## config.mk

```make
export PLATFORM = asap7
export DESIGN_NAME = pmux_sel_arb
export DESIGN_NICKNAME = d
export VERILOG_FILES = /design/src/rtl/pmux_pkg.sv /design/src/rtl/pmux_sel_arb_rr_pick7.sv /design/src/rtl/pmux_sel_arb.sv
export SDC_FILE = /design/constraint.sdc
export NUM_CORES = 1
export LEC_CHECK = 0
export BUFFER_PORTS_ARGS = -buffer_cell BUFx2_ASAP7_75t_R
export CORE_MARGIN = 1.5
export CORE_UTILIZATION = 47
export CORNER = TC
export CTS_BUF_LIST = BUFx4_ASAP7_75t_R BUFx8_ASAP7_75t_R
export DETAILED_ROUTE_END_ITERATION = 12
export PLACE_DENSITY = 0.67
export SYNTH_ARGS = -nofsm -noshare
export SYNTH_HDL_FRONTEND = slang
export SYNTH_HIERARCHICAL = 1
export SYNTH_MINIMUM_KEEP_SIZE = 0
export SYNTH_SLANG_ARGS = --single-unit
```

## constraint.sdc

```tcl
# times in ps, capacitances in fF
create_clock -name clk_i -period 730 [get_ports clk_i]
set_clock_uncertainty 20 [all_clocks]
set_input_delay 146 -clock clk_i [delete_from_list [all_inputs] [get_ports clk_i]]
set_output_delay 146 -clock clk_i [all_outputs]
set_load 2 [all_outputs]
```

## src/rtl/pmux_pkg.sv

```systemverilog
// Shared definitions for the pmux select path: select-code constants,
// grant classes and arbiter FSM states.
package pmux_pkg;
  localparam int SEL_W = 3;
  localparam logic [SEL_W-1:0] SEL_DEFAULT = 3'd7;

  typedef enum logic [1:0] {
    CLS_HI  = 2'd0,
    CLS_LO  = 2'd1,
    CLS_DEF = 2'd2
  } grant_cls_e;

  typedef enum logic {
    ST_IDLE  = 1'b0,
    ST_GRANT = 1'b1
  } state_e;

  // Lane pointers live in 0..6, so 6 wraps straight back to 0.
  function automatic logic [SEL_W-1:0] ptr_next(input logic [SEL_W-1:0] lane);
    return (lane == 3'd6) ? 3'd0 : lane + 3'd1;
  endfunction
endpackage

```

## src/rtl/pmux_sel_arb_rr_pick7.sv

```systemverilog
// Combinational round-robin finder over 7 request bits: first set bit at or
// above ptr, wrapping 6 -> 0.
module rr_pick7
  import pmux_pkg::*;
(
  input  logic [6:0]       req,
  input  logic [SEL_W-1:0] ptr,
  output logic             found,
  output logic [SEL_W-1:0] idx
);
  always_comb begin
    found = 1'b0;
    idx   = '0;
    // Walk farthest-first so the nearest hit to ptr is the last write.
    for (int i = 6; i >= 0; i--) begin
      int j;
      j = int'(ptr) + i;
      if (j >= 7) j = j - 7;
      if (req[j]) begin
        found = 1'b1;
        idx   = SEL_W'(j);
      end
    end
  end
endmodule

```

## src/rtl/pmux_sel_arb.sv

```systemverilog
// Three-class grant arbiter feeding the pmux select codes; one registered
// grant at a time, held until acked, with a starvation bound for low class.
module pmux_sel_arb
  import pmux_pkg::*;
#(
  parameter int STARVE_LIMIT = 15
) (
  input  logic             clk_i,
  input  logic             rst_i,
  input  logic [6:0]       hi_req_i,
  input  logic [6:0]       lo_req_i,
  input  logic             def_req_i,
  input  logic             ack_i,
  output logic             valid_o,
  output logic [SEL_W-1:0] sel_0_o,
  output logic [SEL_W-1:0] sel_1_o,
  output logic [SEL_W-1:0] sel_2_o,
  output logic [SEL_W-1:0] sel_3_o,
  output logic [1:0]       grant_cls_o
);
  localparam logic [7:0] LIMIT = 8'(STARVE_LIMIT);

  state_e           state;
  grant_cls_e       cls_q;
  logic [SEL_W-1:0] hi_ptr, lo_ptr;
  logic [7:0]       starve_cnt;

  logic             hi_found, lo_found;
  logic [SEL_W-1:0] hi_idx, lo_idx;

  rr_pick7 u_pick_hi (.req(hi_req_i), .ptr(hi_ptr), .found(hi_found), .idx(hi_idx));
  rr_pick7 u_pick_lo (.req(lo_req_i), .ptr(lo_ptr), .found(lo_found), .idx(lo_idx));

  logic       grant_any;
  grant_cls_e nxt_cls;
  logic       decide;

  assign decide = (state == ST_IDLE) || ack_i;

  always_comb begin
    grant_any = 1'b1;
    nxt_cls   = CLS_DEF;
    if (lo_found && starve_cnt == LIMIT) nxt_cls = CLS_LO;
    else if (hi_found)                   nxt_cls = CLS_HI;
    else if (lo_found)                   nxt_cls = CLS_LO;
    else if (def_req_i)                  nxt_cls = CLS_DEF;
    else                                 grant_any = 1'b0;
  end

  always_ff @(posedge clk_i or posedge rst_i) begin
    if (rst_i) begin
      state      <= ST_IDLE;
      sel_0_o    <= SEL_DEFAULT;
      sel_1_o    <= SEL_DEFAULT;
      cls_q      <= CLS_DEF;
      hi_ptr     <= '0;
      lo_ptr     <= '0;
      starve_cnt <= '0;
    end else if (decide) begin
      if (!grant_any) begin
        state   <= ST_IDLE;
        sel_0_o <= SEL_DEFAULT;
        sel_1_o <= SEL_DEFAULT;
        cls_q   <= CLS_DEF;
      end else begin
        state <= ST_GRANT;
        cls_q <= nxt_cls;
        unique case (nxt_cls)
          CLS_HI: begin
            sel_0_o <= hi_idx;
            sel_1_o <= SEL_DEFAULT;
            hi_ptr  <= ptr_next(hi_idx);
            // Only count hi wins that actually blocked a waiting lo request.
            if (!lo_found)          starve_cnt <= '0;
            else if (starve_cnt != LIMIT) starve_cnt <= starve_cnt + 8'd1;
          end
          CLS_LO: begin
            sel_0_o    <= SEL_DEFAULT;
            sel_1_o    <= lo_idx;
            lo_ptr     <= ptr_next(lo_idx);
            starve_cnt <= '0;
          end
          default: begin
            sel_0_o <= SEL_DEFAULT;
            sel_1_o <= SEL_DEFAULT;
          end
        endcase
      end
    end
  end

  assign valid_o     = (state == ST_GRANT);
  assign grant_cls_o = cls_q;
  assign sel_2_o     = SEL_DEFAULT;
  assign sel_3_o     = SEL_DEFAULT;
endmodule

```

Word-level counts from Yosys, hierarchy flattened --
Cells that the tools add are included. W data, S select, Z words.
Storage, ports and cells: word-level logic and storage cells 180, output and inout bits 15, register bits 23, bits of input ports 18
Operators by class: muxes and demuxes 102, bitwise logic cells 1, magnitude comparators 28, reduce and logical (&&, ||, !) cells 7, equal/unequal tests 6, add/sub/neg operators 29
Operator list (count):
- $lt A32 B5 Y1 const B | 14
- $mux W32 | 14
- $ge A32 B4 Y1 const B | 12
- $sub A32 B4 Y32 const B | 12
- $mux W3 | 20
- $mux W1 | 47
- $bmux W1 S3 | 14
- $add A3 B3 Y4 const B | 6
- $add A3 B2 Y4 const B | 4
- $mux W8 | 2
- $pmux W8 S2 | 1
- $add A3 B1 Y4 const B | 2
- $add A8 B1 Y8 const B | 1
- $eq A8 B4 Y1 const B | 1
- $mux W2 | 4
- $ne A8 B4 Y1 const B | 1
- $sub A3 B3 Y4 const B | 2
- $add A3 B1 Y3 const B | 2
- $eq A3 B3 Y1 const B | 2
- $ge A3 B3 Y1 const B | 2
- $reduce_and A3 Y1 | 2
- $reduce_and A4 Y1 | 1
- $ne A3 B3 Y1 const B | 1
- $eq A2 B1 Y1 const B | 1
- other kinds (5) | 5

Depth between registers and ports, before layout --
Gate-level depths: netlist (run 1).
depth in word-level cells 19, gate-level depth with buffers 15, mapped depth without buffers 13

Modules after synthesis --
Netlist (run 1), hierarchy kept.
By module, submodules not included:
- rr_pick7 | cells each 162, area each 16.592 µm², instances 2, seq. area each 0.000 µm²
- pmux_sel_arb | cells each 136, area each 18.808 µm², instances 1, seq. area each 8.719 µm²

Worst setup path before layout (run 1) --
No wires, ideal clock.
kind input -> register, start point input lo_req_i[6], end point register starve_cnt[7], stages on the path 12, setup time 8.4 ps, data required time 701.6 ps, setup slack 219.0 ps, arrival time 482.6 ps, buffers on the path 1, cell sequence AND2x2 AO21x1 AO22x2 AOI221x1 INVx1 OR4x1 OR3x1 OA211x2 OA31x2 BUFx6f AO21x1 AO21x2
On the way: longest elaborated chain between the ends 16, elaborated cells between the ends (all ways) 42, classes of those cells eq/ne (2); mux (36); reduce/logical (4)
RTL lines:
- start: declaration | line pmux_sel_arb.sv:11 | input logic [6:0] lo_req_i,
- $bmux W1 S3 | line pmux_sel_arb_rr_pick7.sv:19 | if (req[j]) begin
- $mux W1 (implied by the code) (2 in series) | line pmux_sel_arb_rr_pick7.sv:19
- $mux W1 (6 in series) | line pmux_sel_arb_rr_pick7.sv:19
- $mux W1 (*) | line pmux_sel_arb_rr_pick7.sv:19
- named net lo_found | line pmux_sel_arb.sv:28 | logic hi_found, lo_found;
- $mux W2 | line pmux_sel_arb.sv:45 | else if (lo_found) nxt_cls = CLS_LO;
- $mux W2 | line pmux_sel_arb.sv:44 | else if (hi_found) nxt_cls = CLS_HI;
- $mux W2 | line pmux_sel_arb.sv:43 | if (lo_found && starve_cnt == LIMIT) nxt_cls = CLS_LO;
- $logic_not A2 Y1 / $eq A2 B1 Y1 (equally long branches) | line pmux_sel_arb.sv:68 | unique case (nxt_cls)
- $ne A3 B3 Y1 (no source line) / $reduce_bool A2 Y1 (equally long branches)
- $reduce_and A4 Y1 (no source line)
- end signal: assignment | line pmux_sel_arb.sv:75 | else if (starve_cnt != LIMIT) starve_cnt <= starve_cnt + 8'd1;
- end: declaration | line pmux_sel_arb.sv:26 | logic [7:0] starve_cnt;
Mark *: on every way through the listed nets, which the timed path passes. The rest lies on a longest branch. The select of a mux whose other input is x is not followed. A chain may end at the register's enable or synchronous reset.

Final worst setup path (run 1) --
start point register hi_ptr[0], end point register starve_cnt[5]
On the way: longest elaborated chain between the ends 18, elaborated cells between the ends (all ways) 65, classes of those cells add/sub (13); order compare (7); eq/ne (2); mux (40); reduce/logical (3)
RTL lines:
- start: declaration | line pmux_sel_arb.sv:25 | logic [SEL_W-1:0] hi_ptr, lo_ptr;
- start signal: assignment | line pmux_sel_arb.sv:72 | hi_ptr <= ptr_next(hi_idx);
- $add A3 B3 Y4 | line pmux_sel_arb_rr_pick7.sv:17 | j = int'(ptr) + i;
- $sub A32 B4 Y32 / $ge A32 B4 Y1 (equally long branches) | line pmux_sel_arb_rr_pick7.sv:18 | if (j >= 7) j = j - 7;
- $mux W32 | line pmux_sel_arb_rr_pick7.sv:18
- $bmux W1 S3 | line pmux_sel_arb_rr_pick7.sv:19
- $mux W1 (implied by the code) (2 in series) | line pmux_sel_arb_rr_pick7.sv:19
- $mux W1 (6 in series) | line pmux_sel_arb_rr_pick7.sv:19
- $mux W1 (*) | line pmux_sel_arb_rr_pick7.sv:19
- named net hi_found | line pmux_sel_arb.sv:28
- $mux W2 | line pmux_sel_arb.sv:44
- $mux W2 | line pmux_sel_arb.sv:43
- $logic_not A2 Y1 / $eq A2 B1 Y1 (equally long branches) | line pmux_sel_arb.sv:68
- $ne A3 B3 Y1 (no source line) / $reduce_bool A2 Y1 (equally long branches)
- $reduce_and A4 Y1 (no source line)
Marks and branches as above.

==> qor.csv, run 1 <==
metric;value;unit
RSZ-0062 raised after global routing;false;
cell count after synthesis;460;
Final Cell Area;54.7;sq um
RD Place Congestion;0.570;
power share of the combinational group;86.2;%
1st-iter DRT viols;139;
vias in the first global route;3896;
Setup CP Type;reg2reg;
area delta synth->final;5.22;%
# resized after CTS;0;
DP HPWL;870;um
Psw;307;uW
biggest area consumer among synthesized cells;DFFASRHQNx1;
min Tclk post-route;615;ps
Hold Crit Start;grant_cls_o[0]$_DFFE_PP0P_;
Post-Layout Cell Count;566;
Placement Setup Slack;121;ps
# DRC;0;
First-pass DRT Iterations;4;
worst r2r src;hi_ptr[0]$_DFFE_PP0P_;
Final setup violation count;0;
Hold Vio Cnt, Final;0;
sequential cell area;8.72;sq um
status;complete, no violations;
adder-cell share of the synthesized area;0;%
sw frac;50.6;%
Max Fclk;1.63;GHz
grt ovf;0;
Yosys top cell area share;16.8;%
sequential share of the synthesized area;16.8;%
CP max FO;21;
per-cell routed wire length;2.01;um
Power Internal;300;uW
Clock Latency Late Sink;54;ps
cts bufs inserted;3;
register-to-register setup slack;115;ps
simple-gate area share of the yosys netlist;31.1;%
clock share of power;3.5;%
# diodes;0;
Max rail drop VDD;3.57;mV
Initial Utilization;48.4;%
Lkg Pwr;0.0391;uW
clk buf depth;2;
share of cells above drive strength 1;32.9;%
Synth top cells by count;AO21x1, INVx1, AND2x2, NAND2x1, DFFASRHQNx1;
Cell Rows;38;
worst-margin pin slew;221;ps
vias;4351;
Flop pwr share;10.2;%
Worst-path clk slew;26;ps
total power;606;uW
HP Class;reg2reg;
htree depth;1;
Filler Cells Inserted;583;
All-Layer GR Usage;7.41;%
critical path capture point type;flip-flop;
remaining antenna violation count;0;
R2R depth;12;
final wirelength;1140;um
CTS tree;done;
area taken by multi-input logic gates;37.4;sq um
most frequent cell after synthesis;AO21x1;
Synth Register Bits;23;
max_slew headroom;30.9;%
ranking of synthesized cells by area;DFFASRHQNx1, AO21x1, AND2x2;
Syn Area/Cell;0.113;sq um
Worst Path Required;760;ps
prevailing post-synth register cell;DFFASRHQNx1;
Max Slew Vio Count;0;
Final #Nets;509;
Die X;13.5;um
fraction of the mapped netlist area in compound gates;39.0;%
Worst Path Arrival;645;ps
Max Cap Viol;0;
post-cts hold buffer count;0;
die height;13.5;um
Top Ports;33;
cell area after synthesis;52.0;sq um
port bufs;26;
Final period util;84.2;%
xor and xnor area share after synthesis;1.85;%
Core Region;107;sq um
die area;183;sq um
Hold EP;grant_cls_o[0]$_DFFE_PP0P_;
Post-CTS Setup Bufs;0;
Post-Route Setup TNS;0;ps
largest family of logic cells by synthesized area;compound AO/OA/AOI/OAI gates;
CTS root buf;BUFx4;
DP Area;54.3;sq um
post-synth cell types;42;
power density over the cells;11100;nW/um^2
via/cell ratio;7.69;
CTS Sinks;23;
r2r endpoint;starve_cnt[5]$_DFFE_PP0P_;
CP startpoint kind;flip-flop;
FFs w/ async S/R, synth;100;%
largest net degree at the start of global routing;24;
Setup WS post-layout;115;ps
placed cells;562;
Syn. warnings;34;
hold path depth;1;
first-pass GRT wire length;1860;um
[final cells by class]
cell class	count	share of cell area, %
well taps	76	4.05
clock buffers	4	0.746
multi-input cells	351	68.4
flip-flops and latches	23	15.9
inverters	51	4.13
repair buffers	32	4.42
tie cells	29	2.32
[stage by stage]
step	utilization, %	hold WS [ps]
after global placement	50.5	37.0
after detailed placement	50.5	38.1
after global routing	50.9	39.3
after CTS	50.9	37.4
final	50.9	37.2
after floorplan	-	35.2
[power by group through the flow]
stage	sequential, uW	clock [uW]	combinational [uW]
5_1_grt	62.9	22.4	547
6_report	62.1	21.4	523
3_3_place_gp	63.0	0	514
3_5_place_dp	63.1	0	518
2_1_floorplan	61.2	0	493
4_1_cts	62.1	21.6	519
[critical path, stage by stage (launching register included)]
cell,delay (ps)
DFFASRHQNx1,58
INVx1,75
INVx1,89
AND2x2,57
AO22x2,37
NAND2x1,18
NAND2x1,26
OR4x1,39
OR3x1,42
OA211x2,42
OA31x2,43
AO21x1,29
AO32x1,29
[worst max-delay path by stage]
stage | cells past startpoint | end | start | slack, ps
2_1_floorplan | 12 | starve_cnt[7]$_DFFE_PP0P_ | lo_req_i[6] | 219
3_3_place_gp | 12 | starve_cnt[7]$_DFFE_PP0P_ | lo_ptr[2]$_DFFE_PP0P_ | 122
3_5_place_dp | 13 | hi_ptr[2]$_DFFE_PP0P_ | hi_ptr[0]$_DFFE_PP0P_ | 121
4_1_cts | 12 | starve_cnt[5]$_DFFE_PP0P_ | hi_ptr[0]$_DFFE_PP0P_ | 118
5_1_grt | 12 | starve_cnt[7]$_DFFE_PP0P_ | hi_ptr[0]$_DFFE_PP0P_ | 96
6_report | 12 | starve_cnt[5]$_DFFE_PP0P_ | hi_ptr[0]$_DFFE_PP0P_ | 115
[registers in the layout, summed over array words and instances (netlist names)]
name / cells
grant_cls_o: 2
sel_0_o: 3
starve_cnt: 8
lo_ptr: 3
hi_ptr: 3
valid_o: 1
sel_1_o: 3
[per-layer routing]
| layer | GRT usage (%) | vias up | routed length [um] |
|---|---|---|---|
| M2 | 17.7 | 2371 | 440 |
| M4 | 1.14 | 29 | 94 |
| M3 | 15.9 | 274 | 582 |
| M6 | 0 | 0 | 0 |
| M7 | 0 | - | 0 |
| M5 | 0.831 | 0 | 20 |
| M1 | - | 1677 | - |
[placed cells by master, fill, tap and decap left out, types with 9 or more instances in the layout]
master	synthesis	final
AO21x1	54	54
INVx1	49	49
AND2x2	46	46
NAND2x1	32	32
TIEHIx1	1	29
BUFx2	16	26
DFFASRHQNx1	23	23
OR3x1	20	20
OA21x2	19	19
NOR2x1	19	19
AND3x1	18	18
OR2x2	16	16
AO32x1	14	14
OA211x2	11	11
AOI21x1	10	10
AOI22x1	9	9
[cell families (layout without fill, tap and decap cells)]
logic type | after synthesis | after routing
other cells | 1 | 29
compound gates | 171 | 171
buf+inv | 85 | 87
simple gates | 174 | 174
xor+xnor | 6 | 6
flops | 23 | 23
No activity file was read; power rests on OpenSTA's default activity.
==> inputs of run 2 (changes only) <==
Clock period 730 ps to 620 ps, I/O delays scaled along.
==> run 2 against run 1 <==
Clock power up 6%. Count of clock-buffer cells in the layout is 1 lower. Wire length fell by 3.1%. Non-clock buffer count up 2. Utilization is 0.18 points higher. Register-to-register slack got worse by 56 ps. Global-route usage decreased by 0.20 points. Worst setup slack got worse by 56 ps. Critical path depth increased by 1. First-iteration DRC count fell by 16%. Sequential power increased by 17%.
==> qor.csv, run 2 (synthesis gave the netlist of run 1 again) <==
metric;value;unit;change
status;complete, no violations;;
max reg flops;8;;unchanged
RD Place Congestion;0.581;;+2.1%
# diodes;0;;unchanged
Setup CP Type;reg2reg;;
final wirelength;1100;um;-3.1%
Max rail drop VDD;4.58;mV;+28%
CTS root buf;BUFx4;;
port bufs;26;;unchanged
Max Cap Viol;0;;unchanged
area delta synth->final;5.58;%;
vias in the first global route;3898;;+0.051%
# DRC;0;;unchanged
area taken by multi-input logic gates;37.4;sq um;unchanged
Hold Vio Cnt, Final;0;;unchanged
critical path capture point type;flip-flop;;
Worst Path Arrival;591;ps;-54 ps
Final period util;90.5;%;+6.3 points
worst-margin pin slew;217;ps;-3.70 ps
clk buf depth;2;;unchanged
per-cell routed wire length;1.94;um;-3.4%
total power;712;uW;+17%
DP HPWL;846;um;-2.8%
CTS Sinks;23;;unchanged
CTS tree;done;;
CP max FO;16;;-24%
htree depth;1;;unchanged
Lkg Pwr;0.0394;uW;+0.76%
vias;4294;;-1.3%
die height;13.5;um;unchanged
RSZ-0062 raised after global routing;false;;
Max Fclk;1.78;GHz;+9.6%
Top Ports;33;;unchanged
commonest non-fill, non-tap cell in the layout;AO21x1;;
Post-CTS Setup Bufs;0;;unchanged
Hold Crit Start;grant_cls_o[0]$_DFFE_PP0P_;;
First-pass DRT Iterations;4;;unchanged
share of cells above drive strength 1;33.1;%;+0.27 points
Post-Route Setup TNS;0;ps;unchanged
Worst Path Required;650;ps;-110 ps
Critical Path Source;hi_ptr[1]$_DFFE_PP0P_;;
grt ovf;0;;unchanged
# resized after CTS;0;;unchanged
Largest Register;starve_cnt;;
via/cell ratio;7.56;;-1.7%
min Tclk post-route;561;ps;-53.6 ps
Max Slew Vio Count;0;;unchanged
Final #Nets;511;;+0.39%
Cell Rows;38;;unchanged
worst r2r src;hi_ptr[1]$_DFFE_PP0P_;;
HP Class;reg2reg;;
Worst-path clk slew;26;ps;about the same
sequential cell area;8.72;sq um;unchanged
post-cts hold buffer count;0;;unchanged
max_slew headroom;32.1;%;+1.2 points
power density over the cells;13000;nW/um^2;+17%
remaining antenna violation count;0;;unchanged
Core Region;107;sq um;unchanged
1st-iter DRT viols;117;;-16%
commonest cells after routing, fill and taps aside;AO21x1, INVx1, AND2x2;;
CP startpoint kind;flip-flop;;
Die X;13.5;um;unchanged
Clock Latency Late Sink;54;ps;about the same
Initial Utilization;48.4;%;unchanged
die area;183;sq um;unchanged
first-pass GRT wire length;1810;um;-2.5%
All-Layer GR Usage;7.21;%;-0.20 points
cts bufs inserted;3;;unchanged
largest net degree at the start of global routing;32;;+33%
Final setup violation count;0;;unchanged
R2R depth;13;;+1
Filler Cells Inserted;597;;+2.4%
hold path depth;1;;unchanged
[run 2: cell types whose count changed in the layout (fill, tap and decap cells not counted), sizes merged]
| cell | delta |
|---|---|
| BUF | +1 |
| INV | +1 |
[run 2: metrics by stage]
step / util (%) / std cells / worst slack [ps] / area, sq um / hold WS, ps
6_report: 51.1 / 568 / 59.1 / 54.9 / 36.9
2_1_floorplan: - / 488 / 131 / 53.2 / 35.2
5_1_grt: 51.1 / 568 / 46.0 / 54.9 / 38.5
4_1_cts: 51.1 / 568 / 66.0 / 54.9 / 36.7
3_5_place_dp: 50.7 / 564 / 68.4 / 54.5 / 37.5
3_3_place_gp: 50.7 / 564 / 68.1 / 54.5 / 37.0
[run 2: per-layer routing]
metal,global-route usage [%],vias up,wire (um)
M1,-,1681,-
M2,16.4,2329,414
M3,15.9,245,583
M4,1.14,39,78
M5,1.08,0,25
M6,0,0,0
M7,0,-,0
[run 2: worst max-delay path, stage by stage, from the launching register on]
cell,delay [ps]
DFFASRHQNx1,68
INVx1,54
BUFx3,50
NAND2x1,28
OA211x2,41
AO21x1,24
AOI221x1,26
INVx1,14
OR4x1,39
OR3x1,43
OA211x2,44
OA31x2,43
AO21x1,29
AO32x1,29
[run 2: path summary, 6_finish.rpt]
path                                         endpoint  slack (ps)
max reg2reg                 starve_cnt[5]$_DFFE_PP0P_          59
max                         starve_cnt[5]$_DFFE_PP0P_          59
min reg2reg                grant_cls_o[0]$_DFFE_PP0P_          37
min                        grant_cls_o[0]$_DFFE_PP0P_          37
min in group asynchronous   starve_cnt[1]$_DFFE_PP0P_          99
max in group asynchronous      sel_0_o[1]$_DFFE_PP1P_         392
[run 2: cell type report]
class / instances / area share (%)
sequential: 23 / 15.9
multi-input combinational: 351 / 68.2
inverter: 51 / 4.12
tap: 76 / 4.04
clock buffer: 3 / 0.558
timing repair buffer: 34 / 4.83
tie: 29 / 2.31
clock inverter: 1 / 0.106
[run 2: where the power goes]
group | total (uW) | internal, uW | switching (uW)
Clock | 22.7 | 9.24 | 13.4
Combinational | 617 | 282 | 335
Sequential | 72.7 | 60.7 | 12.0
==> inputs of run 3 (changes only) <==
Settings changed: ABC_AREA from default to 1.
==> run 3 against run 2 <==
Final cell count up 27%. Sequential share of layout area is 3.0 points lower. Maximum frequency increased by 2.3%. Register-to-register slack gained 13 ps. Critical path depth increased by 6. Critical endpoint is now hi_ptr[0]$_DFFE_PP0P_.
==> qor.csv, run 3 <==
metric;value;unit;change
status;complete, no violations;;
Max Fclk;1.82;GHz;+2.3%
vias in the first global route;4518;;+16%
Final #Nets;654;;+28%
Final Cell Area;67.7;sq um;+23%
M2 usage;17.8;%;+1.4 points
Core Region;132;sq um;+22%
CTS tree;done;;
Hold Vio Cnt, Final;0;;unchanged
RSZ-0062 raised after global routing;false;;
die area;214;sq um;+17%
RD Place Congestion;0.548;;-5.8%
port bufs;26;;unchanged
Max Cap Viol;0;;unchanged
die height;14.6;um;+8.3%
cell area after synthesis;63.7;sq um;+23%
Worst-path clk slew;26;ps;about the same
Setup CP Type;reg2reg;;
r2r endpoint;hi_ptr[0]$_DFFE_PP0P_;;
first-pass GRT wire length;2180;um;+20%
share of cells above drive strength 1;21.9;%;-11 points
Cell Rows;42;;+11%
Synth top cells by count;INVx1, NAND2x1, OAI21x1, AOI21x1, NOR2x1;;
DP Area;67.4;sq um;+24%
sequential share of the synthesized area;13.7;%;-3.1 points
CP max FO;10;;-6
Initial Utilization;48.4;%;about the same
max reg flops;8;;unchanged
Syn Area/Cell;0.108;sq um;-4.3%
# resized after CTS;0;;unchanged
# diodes;0;;unchanged
Final setup violation count;0;;unchanged
most frequent cell after synthesis;INVx1;;
clk buf depth;2;;unchanged
biggest area consumer among synthesized cells;DFFASRHQNx1;;
critical path capture point type;flip-flop;;
Hold EP;hi_ptr[1]$_DFFE_PP0P_;;
Yosys top cell area share;13.7;%;-3.1 points
Clock Latency Late Sink;54;ps;about the same
First-pass DRT Iterations;3;;-1
GR M3 Demand/Resource;16.6;%;+0.71 points
vias;4872;;+13%
Max Slew Vio Count;0;;unchanged
per-cell routed wire length;1.83;um;-5.7%
GR Layer Usage M4;0.797;%;-0.34 points
prevailing post-synth register cell;DFFASRHQNx1;;
largest net degree at the start of global routing;24;;-25%
Hold Crit Start;hi_ptr[1]$_DFFE_PP0P_;;
ranking of synthesized cells by area;DFFASRHQNx1, OAI21x1, AOI21x1;;
CTS root buf;BUFx4;;
CP startpoint kind;flip-flop;;
Top Usage Layer GRT;M2;;
Die X;14.6;um;+8.3%
area taken by multi-input logic gates;47.8;sq um;+28%
via/cell ratio;6.78;;-10%
post-synth cell types;32;;-24%
Post-Route Setup TNS;0;ps;unchanged
# DRC;0;;unchanged
area delta synth->final;6.32;%;
remaining antenna violation count;0;;unchanged
Worst Path Required;636;ps;-14 ps
cts bufs inserted;3;;unchanged
HP Class;reg2reg;;
Largest Register;starve_cnt;;
Final period util;88.4;%;-2.1 points
sequential cell area;8.72;sq um;unchanged
Filler Cells Inserted;754;;+26%
worst-margin pin slew;217;ps;-0.175 ps
min Tclk post-route;548;ps;-12.8 ps
FFs w/ async S/R, synth;100;%;unchanged
All-Layer GR Usage;7.59;%;+0.38 points
DP HPWL;1110;um;+32%
hold path depth;1;;unchanged
Critical Path Source;lo_ptr[0]$_DFFE_PP0P_;;
commonest cells after routing, fill and taps aside;INVx1, NAND2x1, OAI21x1;;
Post-CTS Setup Bufs;0;;unchanged
Top Ports;33;;unchanged
R2R depth;19;;+6
Synth Register Bits;23;;unchanged
1st-iter DRT viols;36;;-69%
htree depth;1;;unchanged
Syn. warnings;34;;unchanged
cell count after synthesis;589;;+28%
max_slew headroom;32.1;%;+0.055 points
final wirelength;1320;um;+19%
CTS Sinks;23;;unchanged
post-cts hold buffer count;0;;unchanged
register-to-register setup slack;72;ps;+13 ps
worst r2r src;lo_ptr[0]$_DFFE_PP0P_;;
Worst Path Arrival;564;ps;-27 ps
grt ovf;0;;unchanged
commonest non-fill, non-tap cell in the layout;INVx1;;
==> run 3: logic make-up after synthesis <==
kind of cell	Yosys count	share of synthesized area (%)
buf+inv	120	11.3
compound gates	191	33.6
simple gates	236	36.8
other cells	1	0.0687
flops	23	13.7
xor+xnor	18	4.58
==> run 3: cell type report <==
class / count / share of cell area, %
multi-input cells: 445 / 70.5
flip-flops and latches: 23 / 12.9
inverters: 101 / 6.87
repair buffers: 33 / 3.70
well taps: 84 / 3.62
tie cells: 29 / 1.87
clock buffers: 3 / 0.452
clock inverters: 1 / 0.0861
==> run 3: routing by layer <==
| layer | vias up | part of all wire (%) | wire (um) |
|---|---|---|---|
| M5 | 0 | 2.0 | 26 |
| M3 | 213 | 52 | 690 |
| M2 | 2692 | 39 | 516 |
| M4 | 22 | 6.1 | 80 |
| M7 | - | 0 | 0 |
| M1 | 1945 | - | - |
| M6 | 0 | 0 | 0 |
==> run 3: worst max-delay path by stage <==
stage / end / slack, ps / cells after the start
after floorplan: starve_cnt[6]$_DFFE_PP0P_ / 124 / 19
after detailed placement: hi_ptr[0]$_DFFE_PP0P_ / 74 / 19
after global routing: hi_ptr[0]$_DFFE_PP0P_ / 55 / 19
final: hi_ptr[0]$_DFFE_PP0P_ / 72 / 19
after CTS: hi_ptr[0]$_DFFE_PP0P_ / 77 / 19
after global placement: hi_ptr[0]$_DFFE_PP0P_ / 84 / 19
==> run 3: critical path, stage by stage, from the launching register on <==
cell         delay [ps]
DFFASRHQNx1          58
INVx1                49
INVx1                45
AND2x2               36
INVx2                10
NAND2x2              13
INVx1                22
NAND2x1              11
AND2x2               22
NOR2x1               15
OAI21x1              18
INVx1                21
AND3x1               29
NAND2x1              24
NAND3x1              34
NOR2x2               17
AOI21x1              22
BUFx3                35
NAND2x1              15
OAI21x1              10
==> run 3: per-stage QoR <==
| step | std cells | util, % | hold WS, ps | worst slack (ps) |
|---|---|---|---|---|
| after global routing | 719 | 51.4 | 37.5 | 54.5 |
| after detailed placement | 715 | 51.2 | 36.6 | 73.9 |
| after global placement | 715 | 51.2 | 36.8 | 84.0 |
| after CTS | 719 | 51.4 | 35.6 | 76.8 |
| final | 719 | 51.4 | 35.1 | 71.9 |
| after floorplan | 617 | - | 34.8 | 124 |
Power of run 3 is left out: the tool's default activity adds up to more than one toggle a clock period on the data nets, which glitch-free logic cannot reach.
